[config.mk]
export PLATFORM = ihp-sg13g2
export DESIGN_NAME = multicycle_ctrl
export DESIGN_NICKNAME = d
export VERILOG_FILES = /design/src/rtl/multicycle_ctrl.sv
export SDC_FILE = /design/constraint.sdc
export NUM_CORES = 1
export LEC_CHECK = 0
export CAP_MARGIN = 20
export CORE_AREA = 25 25 88 91
export DETAILED_ROUTE_END_ITERATION = 8
export DIE_AREA = 0 0 113 116
export DONT_BUFFER_PORTS = 1
export PLACE_DENSITY = 0.41
export SETUP_SLACK_MARGIN = 0.5
export SLEW_MARGIN = 15
export SYNTH_ARGS = -nofsm -noshare
export SYNTH_HDL_FRONTEND = slang
export SYNTH_SLANG_ARGS = --single-unit
[constraint.sdc]
create_clock -name CLK -period 1 [get_ports CLK]
set_input_delay 0.1 -clock CLK [delete_from_list [all_inputs] [get_ports CLK]]
set_output_delay 0.1 -clock CLK [all_outputs]
set_load 0.02 [all_outputs]
[src/rtl/multicycle_ctrl.sv]
// multicycle_ctrl: multi-cycle control unit for the MIPS CPU.
// Steps each instruction through IF/ID/EXE/MEM/WB and is the only block that
// decides when the PC register is written. The state is held in a register,
// and every output is a combinational decode of state, op, funct and zero.
// Optional build macro MULTICYCLE_CTRL_MEM_WAIT_EN adds a mem_ready input.
// With it, MEM waits on the data memory until mem_ready is high.
//
// Handshake (macro defined): MEM asserts mRD/mWR for its whole residency.
// A cycle where mem_ready = 1 completes the access. That cycle is the only
// one in which MEM can leave, or in which sw pulses PCWre.
module multicycle_ctrl #(
  parameter int OP_W    = 6,
  parameter int STATE_W = 4
) (
  input  logic               CLK,
  input  logic               RST,
  input  logic [OP_W-1:0]    op,
  input  logic [OP_W-1:0]    funct,
  input  logic               zero,
`ifdef MULTICYCLE_CTRL_MEM_WAIT_EN
  input  logic               mem_ready,
`endif
  output logic               PCWre,
  output logic [1:0]         PCSrc,
  output logic               IRWre,
  output logic               RegWre,
  output logic [1:0]         RegDst,
  output logic               WrRegDSrc,
  output logic               DBDataSrc,
  output logic               ALUSrcB,
  output logic               ExtSel,
  output logic [2:0]         ALUOp,
  output logic               mRD,
  output logic               mWR,
  output logic               halted,
  output logic [STATE_W-1:0] state
);

  typedef enum logic [3:0] {
    S_IF     = 4'b0000,
    S_ID     = 4'b0001,
    S_EXE_AL = 4'b0010,
    S_EXE_LS = 4'b0011,
    S_EXE_BR = 4'b0100,
    S_MEM    = 4'b0101,
    S_WB_AL  = 4'b0110,
    S_WB_LD  = 4'b0111,
    S_HALT   = 4'b1000
  } state_t;

  // Instruction classes: each class picks one path through the FSM.
  typedef enum logic [2:0] {
    K_NOP, K_ALU, K_LW, K_SW, K_BR, K_JMP, K_HALT
  } kind_t;

  localparam logic [OP_W-1:0] OP_RTYPE = OP_W'(6'b000000);
  localparam logic [OP_W-1:0] OP_ADDI  = OP_W'(6'b001000);
  localparam logic [OP_W-1:0] OP_ORI   = OP_W'(6'b001101);
  localparam logic [OP_W-1:0] OP_LW    = OP_W'(6'b100011);
  localparam logic [OP_W-1:0] OP_SW    = OP_W'(6'b101011);
  localparam logic [OP_W-1:0] OP_BEQ   = OP_W'(6'b000100);
  localparam logic [OP_W-1:0] OP_BNE   = OP_W'(6'b000101);
  localparam logic [OP_W-1:0] OP_J     = OP_W'(6'b000010);
  localparam logic [OP_W-1:0] OP_JAL   = OP_W'(6'b000011);
  localparam logic [OP_W-1:0] OP_HALT  = OP_W'(6'b111111);

  localparam logic [OP_W-1:0] FN_ADD   = OP_W'(6'b100000);
  localparam logic [OP_W-1:0] FN_SUB   = OP_W'(6'b100010);
  localparam logic [OP_W-1:0] FN_AND   = OP_W'(6'b100100);
  localparam logic [OP_W-1:0] FN_OR    = OP_W'(6'b100101);
  localparam logic [OP_W-1:0] FN_SLT   = OP_W'(6'b101010);
  localparam logic [OP_W-1:0] FN_JR    = OP_W'(6'b001000);

  localparam logic [2:0] ALU_ADD = 3'b000;
  localparam logic [2:0] ALU_SUB = 3'b001;
  localparam logic [2:0] ALU_AND = 3'b010;
  localparam logic [2:0] ALU_OR  = 3'b011;
  localparam logic [2:0] ALU_SLT = 3'b100;

  state_t state_q;
  state_t state_d;

  logic   is_r, r_alu, is_jr, is_addi, is_ori, is_lw, is_sw;
  logic   is_beq, is_bne, is_j, is_jal, is_halt;
  kind_t  kind;
  logic   br_taken;
  logic   mem_done;

  logic       dec_alusrcb;
  logic       dec_extsel;
  logic [2:0] dec_aluop;

  logic       pc_final;
  logic [1:0] pc_sel;
  logic       reg_wr;
  logic       mem_wr;

`ifdef MULTICYCLE_CTRL_MEM_WAIT_EN
  assign mem_done = mem_ready;
`else
  assign mem_done = 1'b1;
`endif

  // Instruction decode: class, branch outcome and ALU control from op/funct.
  always_comb begin
    is_r     = (op == OP_RTYPE);
    is_jr    = is_r && (funct == FN_JR);
    r_alu    = is_r && ((funct == FN_ADD) || (funct == FN_SUB) ||
                        (funct == FN_AND) || (funct == FN_OR)  ||
                        (funct == FN_SLT));
    is_addi  = (op == OP_ADDI);
    is_ori   = (op == OP_ORI);
    is_lw    = (op == OP_LW);
    is_sw    = (op == OP_SW);
    is_beq   = (op == OP_BEQ);
    is_bne   = (op == OP_BNE);
    is_j     = (op == OP_J);
    is_jal   = (op == OP_JAL);
    is_halt  = (op == OP_HALT);
    br_taken = (is_beq && zero) || (is_bne && !zero);

    kind = K_NOP;
    if (r_alu || is_addi || is_ori) kind = K_ALU;
    else if (is_lw)                 kind = K_LW;
    else if (is_sw)                 kind = K_SW;
    else if (is_beq || is_bne)      kind = K_BR;
    else if (is_j || is_jal || is_jr) kind = K_JMP;
    else if (is_halt)               kind = K_HALT;

    dec_alusrcb = is_addi || is_ori || is_lw || is_sw;
    dec_extsel  = is_addi || is_lw || is_sw;
    dec_aluop   = ALU_ADD;
    if (is_beq || is_bne) dec_aluop = ALU_SUB;
    else if (is_ori)      dec_aluop = ALU_OR;
    else if (r_alu) begin
      if (funct == FN_SUB)      dec_aluop = ALU_SUB;
      else if (funct == FN_AND) dec_aluop = ALU_AND;
      else if (funct == FN_OR)  dec_aluop = ALU_OR;
      else if (funct == FN_SLT) dec_aluop = ALU_SLT;
      else                      dec_aluop = ALU_ADD;
    end
  end

  // State register; reset parks the sequencer in IF from any state.
  always_ff @(posedge CLK) begin
    if (RST) state_q <= S_IF;
    else     state_q <= state_d;
  end

  // Next-state selection: the ID decode picks the path for the instruction.
  always_comb begin
    state_d = S_IF;
    case (state_q)
      S_IF:     state_d = S_ID;
      S_ID: begin
        case (kind)
          K_ALU:       state_d = S_EXE_AL;
          K_LW, K_SW:  state_d = S_EXE_LS;
          K_BR:        state_d = S_EXE_BR;
          K_HALT:      state_d = S_HALT;
          default:     state_d = S_IF;
        endcase
      end
      S_EXE_AL: state_d = S_WB_AL;
      S_EXE_LS: state_d = S_MEM;
      S_EXE_BR: state_d = S_IF;
      S_MEM: begin
        if (!mem_done) state_d = S_MEM;
        else if (is_lw) state_d = S_WB_LD;
        else            state_d = S_IF;
      end
      S_WB_AL:  state_d = S_IF;
      S_WB_LD:  state_d = S_IF;
      S_HALT:   state_d = S_HALT;
      default:  state_d = S_IF;
    endcase
  end

  // Output decode: the last state of each instruction writes the PC; reset
  // masks every datapath write strobe.
  always_comb begin
    pc_final  = 1'b0;
    pc_sel    = 2'b00;
    reg_wr    = 1'b0;
    mem_wr    = 1'b0;
    IRWre     = 1'b0;
    RegDst    = 2'b00;
    WrRegDSrc = 1'b0;
    DBDataSrc = 1'b0;
    ALUSrcB   = 1'b0;
    ExtSel    = 1'b0;
    ALUOp     = ALU_ADD;
    mRD       = 1'b0;
    halted    = 1'b0;

    case (state_q)
      S_IF: IRWre = !RST;
      S_ID: begin
        if (kind == K_JMP || kind == K_NOP) pc_final = 1'b1;
        if (is_j || is_jal) pc_sel = 2'b11;
        else if (is_jr)     pc_sel = 2'b10;
        if (is_jal) begin
          reg_wr    = 1'b1;
          RegDst    = 2'b10;
          WrRegDSrc = 1'b0;
        end
      end
      S_EXE_BR: begin
        pc_final = 1'b1;
        pc_sel   = br_taken ? 2'b01 : 2'b00;
      end
      S_MEM: begin
        mRD    = is_lw;
        mem_wr = is_sw;
        if (is_sw && mem_done) pc_final = 1'b1;
      end
      S_WB_AL: begin
        pc_final  = 1'b1;
        reg_wr    = 1'b1;
        RegDst    = is_r ? 2'b01 : 2'b00;
        WrRegDSrc = 1'b1;
      end
      S_WB_LD: begin
        pc_final  = 1'b1;
        reg_wr    = 1'b1;
        RegDst    = 2'b00;
        WrRegDSrc = 1'b1;
        DBDataSrc = 1'b1;
      end
      S_HALT: halted = 1'b1;
      default: ;
    endcase

    // ALU control follows the instruction once it has been fetched.
    if (state_q != S_IF && state_q != S_HALT) begin
      ALUSrcB = dec_alusrcb;
      ExtSel  = dec_extsel;
      ALUOp   = dec_aluop;
    end

    PCWre  = pc_final && !RST;
    PCSrc  = PCWre ? pc_sel : 2'b00;
    RegWre = reg_wr && !RST;
    mWR    = mem_wr && !RST;
  end

  assign state = STATE_W'(state_q);

endmodule

==> flow_summary.yaml, run 1 <==
status:
  violations: "setup timing"
  status: "finished with violations"
global_routing:
  globalRoutemetal4Util_pct: 0
  grt_util_metal2_pct: 9.67
  overflow: 0
  grt_pass1_wl_um: 5890
  grt_use_metal3_pct: 6.77
  grt_pass1_vias: 896
  grt-busiest-layer: "Metal2"
  antenna_found_initial: 0
  grt_max_degree: 10
  grt_use_total_pct: 4.05
setup_path:
  path_class: "flop to output port"
  crit_path_start_kind: "flop"
  cp-end-kind: "output port"
  critPathTopFamily: "simple AND/OR/NAND/NOR gates"
  crit_buf_inv: 3
  crit_chain: "buf_1 > buf_1 > nand2b_2 > buf_1 > nor2_1 > a22oi_1 > nor2_2"
  cp_max_fo: 4
  max_stage_delay_ns: 0.19
  cp_slowest_cell: "dfrbpq_2"
  required_ns: 0.90
  crit_top_cell: "buf_1"
  arrival_ns: 1.00
yosys:
  synth-main-ff-cell: "dfrbpq_1"
  yosys.cell_count.top_type: "nor2_1"
  syn_area_sq_um: 1060
  synthTopCellsByCount: "nor2_1, a21oi_1, inv_1, nor4_1, nor3_1"
  synth_top_area_share_pct: 18.6
  yosys.cell_types.count: 27
  netlist.top_cell.by_area: "dfrbpq_1"
  synth_top_cells_by_area: "dfrbpq_1, nor2_1, nor4_1, a21oi_1, nor3_1"
  synth_warnings: 1
  ys_seq_area_share_pct: 18.6
  syn_inst: 94
  ys_ff_latch: 4
  synth.avg_cell_area_sq_um: 11.2
detailed_routing:
  vias_per_cell: 5.56
  wl_per_cell_um: 26.0
  ant_nets: 0
  drtIter0Drc: 48
  drt_pass1_iterations: 4
  num_vias: 839
  finalWirelength_um: 3920
  drc_errors: 0
sta:
  post-route-min-period_ns: 1.10
  rsz0062_at_grt: "true"
  setup_viol: 15
  drv_fanout: 0
  finalHoldViolations: 0
  fin_tns_setup_ns: -0.797
  fin_skew_ns: 0.0000662
  drv_slew: 0
  worstMarginPinSlew_ns: 0.207
  fin_ws_ns: -0.0970
  max_slew_margin_pct: 91.7
  fin_crit_sh_pct: 110
  fmaxAchievable_mhz: 912
placed_design:
  dp_hpwl_um: 2940
  post-place-ws_ns: -0.0606
  gp_congestion: 0.543
  placed_area_sq_um: 1330
  port_buffers: 0
  placed_cells: 118
cts:
  clk_pin_slew_ns: 0.03
  cts_made_buffers: 3
  clock_latency_ns: 0.13
  cts_htree_levels: 1
  tritoncts: "built"
  cts_root_buf: "buf_2"
  cts_buffer_depth: 2
  clock_sinks: 4
floorplan:
  core_sq_um: 4010
  die_width_um: 113
  start_util_pct: 26.3
  io_pins: 36
  rows: 17
  fp.dieH_um: 116
  die_area_sq_um: 13100
  n_tap_cell: 0
run:
  drv.max_cap_violation_count: 0
power_and_ir_drop:
  finalPower_mw: 0.493
  p_per_area_nw_per_um2: 251
  power_leakage_nw: 139
  ir_drop_uv: 2680
cells_and_area:
  final_cells: 151
  syn_to_final_growth_pct: 86.3
  largest_reg_flops: 4
  n_antenna_cell: 0
  drive_gt1_share_pct: 43.0
  fillers: 265
  nets: 168
  final_area_sq_um: 1970
worst_hold_path:
  hold_path.class: "input pin to flop"
cell type report:
cell class              instances  area [sq um]  area share, %
clock buffers                   3          27.2           1.38
inverters                       7          45.4           2.31
tie cells                       4          29.0           1.48
flip-flops and latches          4           203           10.3
multi-input cells              79           940           47.8
repair buffers                 54           722           36.7
cell usage in the layout (no fill, tap or decap), types with 4 or more instances in the layout:
cell type  instances
nand2b_1           4
nor2_2            10
nor4_2             6
buf_2             13
o21ai_1            4
nor2_1             5
buf_1             27
buf_8             14
tiehi              4
dfrbpq_2           4
a21oi_1            4
inv_1              5
through the flow:
stage	hold slack (ns)	util (%)
after CTS	0.147	46.4
after global placement	0.245	33.2
after floorplan	0.235	-
final	0.157	49.0
after global routing	0.162	49.0
after detailed placement	0.245	33.2
path summary, 6_finish.rpt:
kind,to,startpoint,slack [ns],depth (start not counted)
worst min-delay path,state[0]$_SDFF_PP0_,RST,0.16,2
worst max-delay path,PCSrc[1],state[2]$_SDFF_PP0_,-0.1,7
worst max register to register,state[2]$_SDFF_PP0_,state[2]$_SDFF_PP0_,-0.06,8
worst min register to register,state[1]$_SDFF_PP0_,state[1]$_SDFF_PP0_,0.48,3
kinds of logic (layout without fill, tap and decap cells):
| logic type | count (synthesis) | in the layout | synth area share [%] |
|---|---|---|---|
| AO/OA/AOI/OAI | 18 | 18 | 18.0 |
| XOR/XNOR | 2 | 2 | 2.75 |
| buffers and inverters | 10 | 64 | 5.84 |
| flip-flops | 4 | 4 | 18.6 |
| multiplexers | 2 | 2 | 3.44 |
| other | 1 | 4 | 0.687 |
| AND/OR/NAND/NOR | 57 | 57 | 50.7 |
worst reg2reg max path: stages (launching register included):
cell	delay [ns]
dfrbpq_2	0.19
buf_1	0.08
buf_1	0.08
nand2b_2	0.10
nor2_2	0.08
buf_1	0.07
nand3_1	0.14
o21ai_1	0.09
nor2b_1	0.11
layer usage:
layer | routed length [um] | part of all wire (%) | up-vias
Metal4 | 14 | 0.36 | 2
Metal3 | 1690 | 43 | 10
Metal2 | 2210 | 56 | 375
Metal1 | - | - | 452
Metal5 | 5 | 0.13 | -
what timing repair did:
| item | CTS | global route |
|---|---|---|
| endpoints found under the hold margin | 0 | 0 |
| resized for setup | 44 | 8 |
| setup buffers | 20 | 10 |
| pin swaps | 17 | 8 |
| hold buffers | 0 | 0 |
| endpoints found under the setup margin | 25 | 25 |
where the power goes:
group / internal [mW] / switching, mW
combinational: 0.0981 / 0.0741
sequential: 0.224 / 0.00279
clock: 0.0583 / 0.0351
Note: power is estimated with default switching activity, not from simulation.
==> run 2, diff against run 1 <==
--- a/config.mk
+++ b/config.mk
@@ -10,7 +10,7 @@
 export DETAILED_ROUTE_END_ITERATION = 8
 export DIE_AREA = 0 0 113 116
 export DONT_BUFFER_PORTS = 1
-export PLACE_DENSITY = 0.41
+export PLACE_DENSITY = 0.47
 export SETUP_SLACK_MARGIN = 0.5
 export SLEW_MARGIN = 15
 export SYNTH_ARGS = -nofsm -noshare
==> run 2 against run 1 <==
Compared with the run above:
- the run still ends with setup timing unresolved
- total power is 1.9% lower
- cell count is 9.9% lower
- register-to-register slack better by 0.04 ns
- critical endpoint is now PCWre
- largest power group unchanged
- highest routed layer is now Metal4
==> flow_summary.yaml, run 2 (synthesis results as in run 1) <==
status:
  status: "finished with violations"
  violations: "setup timing"
cts:
  clock_sinks: 4
  cts_htree_levels: 1
  cts_root_buf: "buf_2"
  clock_latency_ns: 0.13
  clk_pin_slew_ns: 0.03
  cts_buffer_depth: 2
  ctsHoldBuffers: 0
  tritoncts: "built"
  cts_made_buffers: 3
run:
  drv.max_cap_violation_count: 0
sta:
  rsz0062_at_grt: "true"
  fin_ws_ns: -0.132
  max_slew_margin_pct: 91.8
  fmaxAchievable_mhz: 883
  fin_crit_sh_pct: 113
  worstMarginPinSlew_ns: 0.206
  fin_skew_ns: 0.000531
  finalHoldViolations: 0
  drv_slew: 0
  setup_viol: 12
  drv_fanout: 0
  post-route-min-period_ns: 1.13
floorplan:
  io_pins: 36
  core_sq_um: 4010
  fp.dieH_um: 116
  rows: 17
  die_area_sq_um: 13100
  start_util_pct: 26.3
  die_width_um: 113
  n_tap_cell: 0
cells_and_area:
  layout_common_cells: "buf_1, buf_2, nor2_2, buf_8"
  final_common_cell: "buf_1"
  n_antenna_cell: 0
  nets: 153
  finish.utilization_pct: 45.4
  drive_gt1_share_pct: 44.9
  largest_reg_flops: 4
  final_cells: 136
  syn_to_final_growth_pct: 72.5
worst_hold_path:
  hp-start: "RST"
  min_to: "state[1]$_SDFF_PP0_"
  hold_path.class: "input pin to flop"
  hold_depth: 2
detailed_routing:
  drc_errors: 0
  drtIter0Drc: 51
  finalWirelength_um: 3820
  num_vias: 793
  wl_per_cell_um: 28.1
  vias_per_cell: 5.83
  drt_pass1_iterations: 4
  ant_nets: 0
setup_path:
  crit_buf_inv: 2
  r2r-end: "state[3]$_SDFF_PP0_"
  r2r_start: "state[0]$_SDFF_PP0_"
  crit_chain: "or2_1 > or2_1 > nor4_2 > a22oi_1 > inv_1 > buf_8"
  max_stage_delay_ns: 0.19
  crit_top_cell: "or2_1"
  crit_path_start_kind: "flop"
  arrival_ns: 1.03
  required_ns: 0.90
  cp-end-kind: "output port"
  critPathTopFamily: "simple AND/OR/NAND/NOR gates"
  cp_max_fo: 3
  r2r_cells: 7
  path_class: "flop to output port"
  reg2reg_slack_ns: -0.02
  cp_slowest_cell: "dfrbpq_2"
global_routing:
  grt_pass1_vias: 763
  grt_max_degree: 10
  grt_pass1_wl_um: 5300
  grt_use_total_pct: 3.64
  overflow: 0
  antenna_found_initial: 0
placed_design:
  gp_congestion: 0.507
  placed_cells: 118
  dp_hpwl_um: 2860
  port_buffers: 0
power_and_ir_drop:
  finalPower_mw: 0.484
  power_leakage_nw: 150
  ir_drop_uv: 4440
  p_per_area_nw_per_um2: 265
[run 2: through the flow]
stage	instance area [sq um]	setup TNS (ns)	hold slack (ns)	setup WS, ns
after detailed placement	1340	-0.0680	0.244	-0.0377
after global routing	1820	-1.45	0.140	-0.205
final	1820	-0.677	0.136	-0.132
after floorplan	1160	0	0.235	0.0113
after global placement	1340	-0.0137	0.246	-0.0137
after CTS	1650	-0.401	0.127	-0.0894
[run 2: how the worst max path moves through the flow]
| stage | slack (ns) | to | start | cells past startpoint |
|---|---|---|---|---|
| after detailed placement | -0.04 | PCWre | op[1] | 7 |
| after global routing | -0.21 | PCWre | state[3]$_SDFF_PP0_ | 6 |
| after global placement | -0.01 | ALUOp[0] | op[1] | 6 |
| after CTS | -0.09 | PCWre | state[3]$_SDFF_PP0_ | 6 |
| final | -0.13 | PCWre | state[3]$_SDFF_PP0_ | 6 |
| after floorplan | 0.01 | PCSrc[0] | state[2]$_SDFF_PP0_ | 6 |
[run 2: repair_timing]
action,4_1_cts,5_1_grt
pin swaps,12,12
setup buffers,9,6
endpoints found under the setup margin,25,25
resized for setup,35,16
[run 2: metal layers]
layer   vias to the layer above  part of all wire, %  GRT usage, %  wire (um)
Metal1                      423                    -             -          -
Metal2                      352                   63          10.6       2420
Metal3                       18                   34          4.59       1300
Metal4                        0                  2.8             0        107
Metal5                        -                    0             0          0
[run 2: layout make-up]
class / instances / area, sq um
fill: 257 / 2190
clock buffer: 3 / 27.2
timing repair buffer: 39 / 582
inverter: 7 / 41.7
multi-input combinational: 79 / 938
sequential: 4 / 203
tie: 4 / 29.0
[run 2: worst register-to-register path, stage by stage, from the launching register on]
cell	delay [ns]
dfrbpq_2	0.18
buf_1	0.09
buf_8	0.09
mux2_1	0.16
o21ai_1	0.11
nand2b_1	0.12
buf_2	0.11
nor2_2	0.05
[run 2: power breakdown]
part	switching (mW)	internal, mW	total (mW)
clock network	0.0371	0.0584	0.0956
logic	0.0743	0.0880	0.162
registers	0.00148	0.224	0.226
